File: src/rtl/vec_serializer_pkg.sv
// Shared types and helpers for the vector serializer.
// Holds the two-state FSM encoding and the lane-index width function.
package vec_serializer_pkg;

    typedef enum logic {
        SER_IDLE = 1'b0,
        SER_SEND = 1'b1
    } ser_state_t;

    // Lane index width; a single-lane vector still gets a 1-bit index.
    function automatic int lane_w(input int lanes);
        return (lanes > 1) ? $clog2(lanes) : 1;
    endfunction

endpackage

File: src/rtl/vector_serializer_lane_counter.sv
// Lane index counter for the vector serializer.
// Ports: clk, reset (async, active-high), clr (to 0, has priority),
// inc (+1), cnt (current lane), term (cnt is the last lane).
module lane_counter
    import vec_serializer_pkg::*;
#(
    parameter int LANES  = 4,
    parameter int LANE_W = lane_w(LANES)
) (
    input  logic              clk,
    input  logic              reset,
    input  logic              clr,
    input  logic              inc,
    output logic [LANE_W-1:0] cnt,
    output logic              term
);

    localparam logic [LANE_W-1:0] LAST = LANE_W'(LANES - 1);

    logic [LANE_W-1:0] cnt_q;
    logic [LANE_W-1:0] cnt_d;

    always_comb begin
        cnt_d = cnt_q;
        if (clr) begin
            cnt_d = '0;
        end else if (inc) begin
            cnt_d = cnt_q + LANE_W'(1);
        end
    end

    always_ff @(posedge clk or posedge reset) begin
        if (reset) begin
            cnt_q <= '0;
        end else begin
            cnt_q <= cnt_d;
        end
    end

    assign cnt  = cnt_q;
    assign term = (cnt_q == LAST);

endmodule

File: src/rtl/vector_serializer.sv
// Drains a LANES*DATA_W vector one lane per beat onto a valid/ready stream.
// Ports: clk, reset (async, active-high); in_valid/in_ready/in_data vector
// input; out_valid/out_ready/out_data/out_lane lane output; busy while a
// vector is held; out_last only with VEC_SERIALIZER_LAST_EN defined.
module vector_serializer
    import vec_serializer_pkg::*;
#(
    parameter int DATA_W = 16,
    parameter int LANES  = 4
) (
    input  logic                        clk,
    input  logic                        reset,
    input  logic                        in_valid,
    output logic                        in_ready,
    input  logic [LANES*DATA_W-1:0]     in_data,
    output logic                        out_valid,
    input  logic                        out_ready,
    output logic [DATA_W-1:0]           out_data,
    output logic [lane_w(LANES)-1:0]    out_lane,
    output logic                        busy
`ifdef VEC_SERIALIZER_LAST_EN
    ,
    output logic                        out_last
`endif
);

    localparam int LANE_W = lane_w(LANES);

    ser_state_t state_q;
    ser_state_t state_d;

    logic [LANES*DATA_W-1:0] shadow_q;
    logic [LANES*DATA_W-1:0] shadow_d;

    logic [LANE_W-1:0] lane;
    logic              lane_term;
    logic              lane_clr;
    logic              lane_inc;
    logic              capture;
    logic [DATA_W-1:0] lane_data;

    lane_counter #(
        .LANES  (LANES),
        .LANE_W (LANE_W)
    ) u_lane_counter (
        .clk   (clk),
        .reset (reset),
        .clr   (lane_clr),
        .inc   (lane_inc),
        .cnt   (lane),
        .term  (lane_term)
    );

    // In SEND a new vector is only taken on the final beat's handshake,
    // so the next vector follows without a bubble.
    assign in_ready = (state_q == SER_IDLE) || (lane_term && out_ready);
    assign capture  = in_valid && in_ready;

    always_comb begin
        state_d  = state_q;
        shadow_d = shadow_q;
        lane_clr = 1'b0;
        lane_inc = 1'b0;
        case (state_q)
            SER_IDLE: begin
                if (capture) begin
                    shadow_d = in_data;
                    lane_clr = 1'b1;
                    state_d  = SER_SEND;
                end
            end
            SER_SEND: begin
                if (capture) begin
                    shadow_d = in_data;
                    lane_clr = 1'b1;
                end else if (out_ready && lane_term) begin
                    lane_clr = 1'b1;
                    state_d  = SER_IDLE;
                end else if (out_ready) begin
                    lane_inc = 1'b1;
                end
            end
            default: begin
                state_d  = SER_IDLE;
                lane_clr = 1'b1;
            end
        endcase
    end

    always_ff @(posedge clk or posedge reset) begin
        if (reset) begin
            state_q  <= SER_IDLE;
            shadow_q <= '0;
        end else begin
            state_q  <= state_d;
            shadow_q <= shadow_d;
        end
    end

    always_comb begin
        lane_data = '0;
        for (int i = 0; i < LANES; i++) begin
            if (lane == LANE_W'(i)) begin
                lane_data = shadow_q[i*DATA_W +: DATA_W];
            end
        end
    end

    assign out_valid = (state_q == SER_SEND);
    assign busy      = out_valid;
    // Idle output is held at zero rather than leaking stale shadow data.
    assign out_data  = out_valid ? lane_data : '0;
    assign out_lane  = lane;

`ifdef VEC_SERIALIZER_LAST_EN
    assign out_last  = out_valid && lane_term;
`endif

endmodule

File: config.mk
export PLATFORM = asap7
export DESIGN_NAME = vector_serializer
export DESIGN_NICKNAME = d
export VERILOG_FILES = /design/src/rtl/vec_serializer_pkg.sv /design/src/rtl/vector_serializer_lane_counter.sv /design/src/rtl/vector_serializer.sv
export SDC_FILE = /design/constraint.sdc
export NUM_CORES = 1
export LEC_CHECK = 0
export BUFFER_PORTS_ARGS = -buffer_cell BUFx2_ASAP7_75t_R
export CAP_MARGIN = 20
export CORE_MARGIN = 1.5
export CORE_UTILIZATION = 60
export CORNER = TC
export DETAILED_ROUTE_END_ITERATION = 7
export PLACE_DENSITY_LB_ADDON = 0.1
export SYNTH_ARGS = -nofsm -noshare
export SYNTH_HDL_FRONTEND = slang
export SYNTH_HIERARCHICAL = 1
export SYNTH_MINIMUM_KEEP_SIZE = 0
export SYNTH_SLANG_ARGS = --single-unit
File: constraint.sdc
# times in ps, capacitances in fF
create_clock -name clk -period 490 [get_ports clk]
set_clock_uncertainty 10 [all_clocks]
set_input_delay 98 -clock clk [delete_from_list [all_inputs] [get_ports clk]]
set_output_delay 98 -clock clk [all_outputs]
set_load 1 [all_outputs]
==> results of run 1 <==
-- cell families after synthesis --
logic type	Yosys count	share of synthesized area
compound gates	148	0.269
buf+inv	107	0.127
simple gates	72	0.125
flops	67	0.474
other cells	2	0.00163
xor+xnor	1	0.00300
-- worst min-delay path by stage --
stage	from	endpoint	slack (ps)	depth (start not counted)
final	reset	u_lane_counter/cnt[1]	16	2
after CTS	reset	u_lane_counter/cnt[1]	16	2
after detailed placement	u_lane_counter/cnt[1]	u_lane_counter/cnt[1]	71	2
after global placement	u_lane_counter/cnt[1]	u_lane_counter/cnt[1]	68	2
after global routing	reset	u_lane_counter/cnt[1]	12	2
after floorplan	u_lane_counter/cnt[1]	u_lane_counter/cnt[1]	67	2
-- critical path: stages (launching register included) --
cell,delay (ps)
DFFASRHQNx1,82
INVx2,49
NOR2x2,43
OA211x2,53
OR3x1,29
BUFx2,21
-- cells in the final DEF, fill, tap and decap left out, types with 2 or more instances in the layout --
cell / instances
BUFx2: 98
DFFASRHQNx1: 67
BUFx3: 6
INVx2: 3
AND4x1: 16
BUFx8: 2
INVx1: 69
OR3x1: 17
OA211x2: 16
AND3x1: 16
OA21x2: 65
AO21x1: 65
INVx3: 3
NAND2x1: 17
NOR2x1: 3
TIEHIx1: 67
-- report_power, final --
| group | internal [mW] | leakage [nW] | switching [mW] |
|---|---|---|---|
| Clock | 0.0450 | 1.72 | 0.0583 |
| Combinational | 0.279 | 26.5 | 0.229 |
| Sequential | 0.287 | 12.5 | 0.0350 |
-- final cells by class --
type | count | area, sq um | share of cell area
tap | 68 | 1.98 | 0.0313
tie | 67 | 2.93 | 0.0463
clock inverter | 3 | 0.233 | 0.00368
timing repair buffer | 94 | 6.94 | 0.110
clock buffer | 13 | 1.28 | 0.0203
inverter | 73 | 3.27 | 0.0516
multi-input combinational | 221 | 21.3 | 0.336
sequential | 67 | 25.4 | 0.401
-- metrics by stage --
stage	area [sq um]	std cells
final	63.3	606
after global routing	63.3	606
after global placement	61.8	590
after floorplan	56.4	462
after detailed placement	61.8	590
after CTS	63.3	606
-- state kept, by name, summed over array words and instances, names as in the netlist --
name	flops
shadow_q	64
u_lane_counter/cnt	2
busy	1
-- metal layers --
layer  routed length, um  global-route usage  part of all wire
M2                   412               0.216              0.33
M3                   584               0.193              0.47
M4                   168              0.0335              0.14
M5                    74              0.0434             0.060
M6                     0                   0                 0
M7                     0                   0                 0
==> metrics.cfg, run 1 <==
[pwr]
power_density_nw_per_um2=14700
p_leak_nw=40.7
peakVddDrop_mv=4.11
total_power_uw=933

[setup_path]
worstSetupStartpoint=u_lane_counter/cnt[0]
worstPathRequired_ps=382
r2r_setup_slack_ps=152
r2r-start=u_lane_counter/cnt[0]
reg2reg_depth=5
critPathLaunchType=register
endpoint=out_data[13]
cp-end-kind=output port
path_max_fanout=20
worstPathArrival_ps=346
crit_type=register to output port
rr_endpoint=shadow_q[9]

[synth]
synth_area_sq_um=53.5
avgSynthCellArea_sq_um=0.135
synth_ff_type=DFFASRHQNx1
synthDistinctLibCells=22
synth_most_common_cell=INVx1
synth_area_leader_cell=DFFASRHQNx1
synth_seq_cells=67
synth_top_area_share=0.474
synthesis.instances=397
synthArstFlopShare=1.00
synth_area_leaders=DFFASRHQNx1 47%, OA21x2 12%, AO21x1 11%
yosysSeqAreaShare=0.474
synthTopCellsByCount=70 x INVx1, 67 x DFFASRHQNx1, 66 x AO21x1
yosys_warnings=33

[routing]
drc_errors=0
dr.pass1.iters=3
routed_wl_um=1240
ant_nets=0
avgRoutedWirePerCell_um=2.05
drtIter0Drc=118
vias=4070
via_per_inst=6.72

[timing]
finalSetupViolations=0
worst_slack_ps=35.7
finalCritPeriodShare=0.927
final-hold-violation-count=0
tightest_slew_ps=179
holdWs_ps=16.4
max_freq_mhz=2200
rsz0062_at_grt=false
finalCriticalPeriod_ps=454
max_slew_margin=0.440
setup_tns_ps=0
slew_viol_final=0

[global_routing]
grt_max_degree=46
grt_pass1_wl_um=1910
grt_pass1_vias=3780
gr-total-overflow=0
grtUsageTotal=0.0988

[die]
die_h_um=12.4
die_w_um=12.4
rows=34
coreArea_sq_um=86.3
die_area_sq_um=155
start_util=0.621
ios=89

[place]
gp_congestion=0.571
io_buffer_count=88
dp_hpwl_um=913
place_ws_ps=96.9

[clock_network]
cts.clk_slew.worst_paths_ps=36
postCtsResizedCells=0
clkLatencyLatePin_ps=65
cts_made_buffers=9
clockRootBuffer=BUFx2
cts_hold_buf=0
post_cts.repair.setup_buffers=0
clockBufferDepth=2
cts_tree=done
cts_max_level=3
cts_sinks=67

[finish]
areaGrowthSynthToFinish_pct=18.2
utilization=0.734
num_antenna_cells=0
fill_cells=485
fin_nets=601
drive_gt1_frac=0.372

[flow_run]
maxCapViolCount=0

[worst_hold_path]
hold_class=input pin to asynchronous set/reset pin

[outcome]
status=complete, no violations

(Power assumes the default switching activity.)
==> inputs of run 2 (changes only) <==
--- a/config.mk
+++ b/config.mk
@@ -8,7 +8,7 @@
 export BUFFER_PORTS_ARGS = -buffer_cell BUFx2_ASAP7_75t_R
 export CAP_MARGIN = 20
 export CORE_MARGIN = 1.5
-export CORE_UTILIZATION = 60
+export CORE_UTILIZATION = 56
 export CORNER = TC
 export DETAILED_ROUTE_END_ITERATION = 7
 export PLACE_DENSITY_LB_ADDON = 0.1
==> constraint.sdc (replaced) <==
# times in ps, capacitances in fF
create_clock -name clk -period 424 [get_ports clk]
set_clock_uncertainty 10 [all_clocks]
set_input_delay 84.8 -clock clk [delete_from_list [all_inputs] [get_ports clk]]
set_output_delay 84.8 -clock clk [all_outputs]
set_load 1 [all_outputs]
==> metrics.cfg, run 2 (synthesized netlist as in run 1, its figures left out) <==
[outcome]
status=complete, no violations

[place]
dp.cells=593  ; +0.51%
dp_hpwl_um=935  ; +2.4%
gp_congestion=0.577  ; +1.1%
io_buffer_count=88  ; unchanged

[routing]
vias=4042  ; -0.69%
routed_wl_um=1250  ; +0.89%
ant_nets=0  ; unchanged
dr.pass1.iters=4  ; +1
drc_errors=0  ; unchanged
dr_wl_m4_um=171  ; +1.8%
avgRoutedWirePerCell_um=2.04  ; -0.10%
drtIter0Drc=185  ; +57%
m2_length_um=420  ; +1.9%
wl_m3_um=600  ; +2.7%
via_per_inst=6.60  ; -1.7%

[worst_hold_path]
hold_class=input pin to asynchronous set/reset pin

[clock_network]
clockBufferDepth=2  ; unchanged
cts_made_buffers=9  ; unchanged
clockRootBuffer=BUFx2
cts_hold_buf=0  ; unchanged
cts_tree=done
clkLatencyLatePin_ps=63  ; -2 ps
cts_sinks=67  ; unchanged
cts.clk_slew.worst_paths_ps=34  ; -3 ps
cts_max_level=3  ; unchanged

[finish]
num_antenna_cells=0  ; unchanged
fin_nets=605  ; +0.67%
fill_cells=529  ; +9.1%
largest_reg_flops=64  ; unchanged
drive_gt1_frac=0.376  ; +0.00464
largest-register=shadow_q
layout_commonest_cell=BUFx2
layout_common_cells=97 x BUFx2, 69 x INVx1, 67 x DFFASRHQNx1, 67 x TIEHIx1
layout.cells.non_filler=612  ; +0.99%
areaGrowthSynthToFinish_pct=19.6

[setup_path]
crit_slowest_cell=DFFASRHQNx1
r2r-start=u_lane_counter/cnt[1]
endpoint=in_ready
reg2reg_depth=6  ; +1
worstPathRequired_ps=329  ; -53 ps
path_max_fanout=21  ; +5.0%
worstPathArrival_ps=322  ; -25 ps
critPathLaunchType=register
crit_type=register to output port
cp-end-kind=output port
rr_endpoint=shadow_q[55]
r2r_setup_slack_ps=66  ; -86 ps
worstSetupStartpoint=u_lane_counter/cnt[1]
cpPeakStageDelay_ps=87  ; +5 ps
crit_path_cell_trace=BUFx3 -> NOR2x1 -> AO21x2 -> BUFx4f -> BUFx2

[pwr]
p_leak_nw=41.9  ; +3.0%
p_clk_frac=0.116  ; +0.005
p_sw_uw=381  ; +18%
seqPwrFrac=0.344  ; about the same
switching_share=0.347  ; +0.00238
internal_power_uw=716  ; +17%
power.share.combinational=0.541  ; -0.003
peakVddDrop_mv=5.38  ; +31%
power_density_nw_per_um2=17100  ; +16%

[timing]
holdWs_ps=7.81  ; -8.59 ps
finalSetupViolations=0  ; unchanged
setup_tns_ps=0  ; unchanged
final-hold-violation-count=0  ; unchanged
tightest_slew_ps=158  ; -21.1 ps
max_slew_margin=0.506  ; +0.0660
max_freq_mhz=2400
finalCritPeriodShare=0.982
slew_viol_final=0  ; unchanged
finalCriticalPeriod_ps=416
rsz0062_at_grt=true

[global_routing]
gr-usage-m2=0.206  ; -0.0100
grt_pass1_vias=3898  ; +3.1%
grtUsagem4=0.0411  ; +0.00759
grt_pass1_wl_um=1950  ; +2.4%
grtUsagem3=0.185  ; -0.00887
grtUsageTotal=0.0942  ; -0.00461
grt-busiest-layer=M2
gr-total-overflow=0  ; unchanged
grt_max_degree=67  ; +46%

[flow_run]
maxCapViolCount=0  ; unchanged

[die]
start_util=0.583  ; -0.0378
die_h_um=12.8  ; +2.7%
rows=35  ; +2.9%
coreArea_sq_um=91.9  ; +6.5%
die_area_sq_um=163  ; +5.4%
die_w_um=12.8  ; +2.7%
ios=89  ; unchanged

-- run 2: cell types whose count changed in the layout (fill, tap and decap cells not counted) --
| cell | delta |
|---|---|
| INVx5 | +2 |
| INVx3 | -1 |
| INVx4 | +1 |
| BUFx10 | +2 |
| BUFx6f | +3 |
| BUFx8 | -2 |
| BUFx3 | -1 |
| BUFx2 | -1 |
| BUFx4f | +1 |
-- run 2: layout make-up --
type | count | area, sq um | share of cell area
Tap cell | 70 | 2.04 | 0.0319
Inverter | 73 | 3.31 | 0.0517
Tie cell | 67 | 2.93 | 0.0458
Multi-Input combinational cell | 221 | 21.3 | 0.332
Timing Repair inverter | 1 | 0.0583 | 0.000911
Clock inverter | 4 | 0.350 | 0.00546
Clock buffer | 12 | 1.27 | 0.0198
Timing Repair Buffer | 97 | 7.41 | 0.116
Sequential cell | 67 | 25.4 | 0.397
-- run 2: through the flow --
stage	utilization	cell area, sq um	setup slack [ps]	total power, mW
after floorplan	-	56.4	107	0.877
after global placement	0.676	62.1	65.9	0.962
after detailed placement	0.676	62.1	60.9	0.968
after CTS	0.694	63.8	1.34	1.09
after global routing	0.697	64.0	-4.49	1.14
final	0.697	64.0	7.63	1.10
-- run 2: what timing repair did --
item,CTS,global route
setup buffers,0,3
endpoints found under the setup margin,16,16
resized for setup,3,2
gates cloned,0,1
pin swaps,0,1
-- run 2: worst min-delay path by stage --
stage,start,end,slack (ps),cells past startpoint
final,reset,u_lane_counter/cnt[0],8,2
after global placement,u_lane_counter/cnt[1],u_lane_counter/cnt[1],69,2
after global routing,reset,u_lane_counter/cnt[0],2,2
after CTS,reset,u_lane_counter/cnt[0],7,2
after floorplan,reset,u_lane_counter/cnt[0],59,1
after detailed placement,u_lane_counter/cnt[1],u_lane_counter/cnt[1],71,2
-- run 2: power groups by stage --
stage               Combinational [mW]  Sequential (mW)  Clock (mW)
floorplan                        0.502            0.375           0
finish                           0.593            0.377       0.127
detailed placement               0.584            0.384           0
global route                     0.623            0.381       0.134
CTS                              0.587            0.377       0.127
global placement                 0.579            0.383           0
-- run 2: routing by layer --
metal	vias up	share of wire
M7	-	0
M6	0	0
M5	0	0.047
M4	62	0.14
M3	300	0.48
M2	2153	0.34
M1	1527	-
-- run 2: critical path, delay by kind of cell, from the launching register on --
family | cells | cell delay (ps)
AOI/OAI and AO/OA | 1 | 54
buffers and inverters | 3 | 103
DFF | 1 | 87
and+or+nand+nor | 1 | 9
==> inputs of run 3 (changes only) <==
--- a/config.mk
+++ b/config.mk
@@ -5,13 +5,14 @@
 export SDC_FILE = /design/constraint.sdc
 export NUM_CORES = 1
 export LEC_CHECK = 0
-export BUFFER_PORTS_ARGS = -buffer_cell BUFx2_ASAP7_75t_R
 export CAP_MARGIN = 20
 export CORE_MARGIN = 1.5
-export CORE_UTILIZATION = 56
+export CORE_UTILIZATION = 60
 export CORNER = TC
 export DETAILED_ROUTE_END_ITERATION = 7
+export DONT_BUFFER_PORTS = 1
 export PLACE_DENSITY_LB_ADDON = 0.1
+export SETUP_SLACK_MARGIN = 20.0
 export SYNTH_ARGS = -nofsm -noshare
 export SYNTH_HDL_FRONTEND = slang
 export SYNTH_HIERARCHICAL = 1
==> metrics.cfg, run 3 (synthesized netlist as in run 1, its figures left out) <==
[timing]
tightest_slew_ps=147  ; -11.3 ps
finalSetupViolations=0  ; unchanged
slew_viol_final=0  ; unchanged
final-hold-violation-count=0  ; unchanged
holdWs_ps=7.69  ; -0.124 ps
finalCritPeriodShare=0.927  ; -0.0554
worst_slack_ps=31.1  ; +23.5 ps
max_slew_margin=0.542  ; +0.0355
finalCriticalPeriod_ps=393  ; -23.5 ps
max_freq_mhz=2550  ; +6.0%
setup_tns_ps=0  ; unchanged
rsz0062_at_grt=false

[global_routing]
grt_pass1_vias=3401  ; -13%
gr-total-overflow=0  ; unchanged
grtUsageTotal=0.100  ; +0.00601
grt_pass1_wl_um=1890  ; -3.2%
grt_max_degree=68  ; +1.5%

[setup_path]
worstPathArrival_ps=298  ; -23 ps
critPathLaunchType=register
r2r_setup_slack_ps=75  ; +9 ps
rr_endpoint=shadow_q[19]
crit_slowest_cell=DFFASRHQNx1
path_max_fanout=16  ; -24%
cpPeakStageDelay_ps=89  ; +2 ps
crit_path_cell_trace=INVx4 -> NOR2x2 -> OA211x2 -> OR3x1
crit_type=register to output port
reg2reg_depth=6  ; unchanged
endpoint=out_data[14]
worstSetupStartpoint=u_lane_counter/cnt[0]
cp-end-kind=output port
r2r-start=u_lane_counter/cnt[1]
worstPathRequired_ps=329  ; about the same

[routing]
drc_errors=0  ; unchanged
dr_wl_m4_um=227  ; +33%
m2_length_um=408  ; -2.9%
routed_wl_um=1290  ; +3.1%
drtIter0Drc=184  ; -0.54%
wl_m3_um=552  ; -8.0%
avgRoutedWirePerCell_um=2.46  ; +20%
via_per_inst=7.27  ; +10%
vias=3807  ; -5.8%
dr.pass1.iters=4  ; unchanged
ant_nets=0  ; unchanged

[place]
dp_hpwl_um=919  ; -1.8%
place_ws_ps=80.4  ; +19.5 ps
gp_congestion=0.576  ; -0.19%
io_buffer_count=0  ; -100%

[finish]
multi_input_area_sq_um=21.3  ; unchanged
layout_common_cells=69 x INVx1, 67 x DFFASRHQNx1, 67 x TIEHIx1
layout_commonest_cell=INVx1
largest-register=shadow_q
areaGrowthSynthToFinish_pct=7.82
seq_area_sq_um=25.4  ; unchanged
num_antenna_cells=0  ; unchanged
fill_cells=504  ; -4.7%
fin_nets=520  ; -14%
largest_reg_flops=64  ; unchanged
utilization=0.669  ; -0.0279
drive_gt1_frac=0.259  ; -0.118

[die]
die_w_um=12.4  ; -2.6%
start_util=0.621  ; +0.0378
rows=34  ; -2.9%
die_area_sq_um=155  ; -5.1%
coreArea_sq_um=86.3  ; -6.1%
die_h_um=12.4  ; -2.6%
ios=89  ; unchanged

[outcome]
status=complete, no violations

[clock_network]
clkLatencyLatePin_ps=64  ; about the same
cts_sinks=67  ; unchanged
cts.clk_slew.worst_paths_ps=36  ; +2 ps
cts_made_buffers=9  ; unchanged
clockRootBuffer=BUFx2
clockBufferDepth=2  ; unchanged
cts_max_level=3  ; unchanged
cts_tree=done

[worst_hold_path]
hold_class=input pin to register
hold_depth=1

[pwr]
power_density_nw_per_um2=17900  ; +4.5%
p_leak_nw=36.0  ; -14%
peakVddDrop_mv=4.43  ; -18%

[flow_run]
maxCapViolCount=0  ; unchanged

## run 3: cell types whose count changed in the layout (fill, tap and decap cells not counted), sizes merged
cell / change
BUF: -84
INV: -2
## run 3: critical path, delay by kind of cell (launching register included)
family          cells  cell delay, ps
compound gates      1              49
buf+inv             1              30
flops               1              89
simple gates        2              62
## run 3: worst min-delay path by stage
stage | from | to | slack [ps]
floorplan | reset | u_lane_counter/cnt[0] | 59
detailed placement | reset | u_lane_counter/cnt[1] | 60
CTS | reset | u_lane_counter/cnt[0] | 1
global route | in_data[24] | shadow_q[24] | 3
global placement | reset | u_lane_counter/cnt[1] | 59
finish | in_data[24] | shadow_q[24] | 8
## run 3: per-stage QoR
| stage | power (mW) | cells | instance area, sq um |
|---|---|---|---|
| after floorplan | 0.877 | 462 | 56.4 |
| after global placement | 0.899 | 501 | 55.4 |
| after detailed placement | 0.905 | 501 | 55.4 |
| after CTS | 1.02 | 517 | 57.0 |
| after global routing | 1.07 | 524 | 57.7 |
| final | 1.03 | 524 | 57.7 |
## run 3: per-layer routing
metal / vias to the layer above / share of wire / GRT usage
M5: 0 / 0.079 / 0.0499
M3: 363 / 0.43 / 0.178
M4: 56 / 0.18 / 0.0503
M6: 0 / 0 / 0
M1: 1356 / - / -
M7: - / 0 / 0
M2: 2032 / 0.32 / 0.221
## run 3: layout make-up
type | count | share of cell area
Tie cell | 67 | 0.0508
Sequential cell | 67 | 0.440
Clock inverter | 1 | 0.00126
Tap cell | 68 | 0.0344
Clock buffer | 14 | 0.0235
Timing Repair Buffer | 11 | 0.0222
Timing Repair inverter | 2 | 0.00202
Inverter | 73 | 0.0573
Multi-Input combinational cell | 221 | 0.369
## run 3: repair_timing
item	4_1_cts	5_1_grt
hold endpoints to repair	2	2
hold buffers	1	1
endpoints found under the setup margin	16	17
cloned	0	2
resized for setup	2	11
setup buffers	0	4
## run 3: power breakdown
group | total (mW) | leakage [nW] | internal [mW] | switching, mW
sequential | 0.378 | 12.5 | 0.332 | 0.0460
clock | 0.117 | 1.61 | 0.0522 | 0.0650
combinational | 0.538 | 21.9 | 0.288 | 0.251
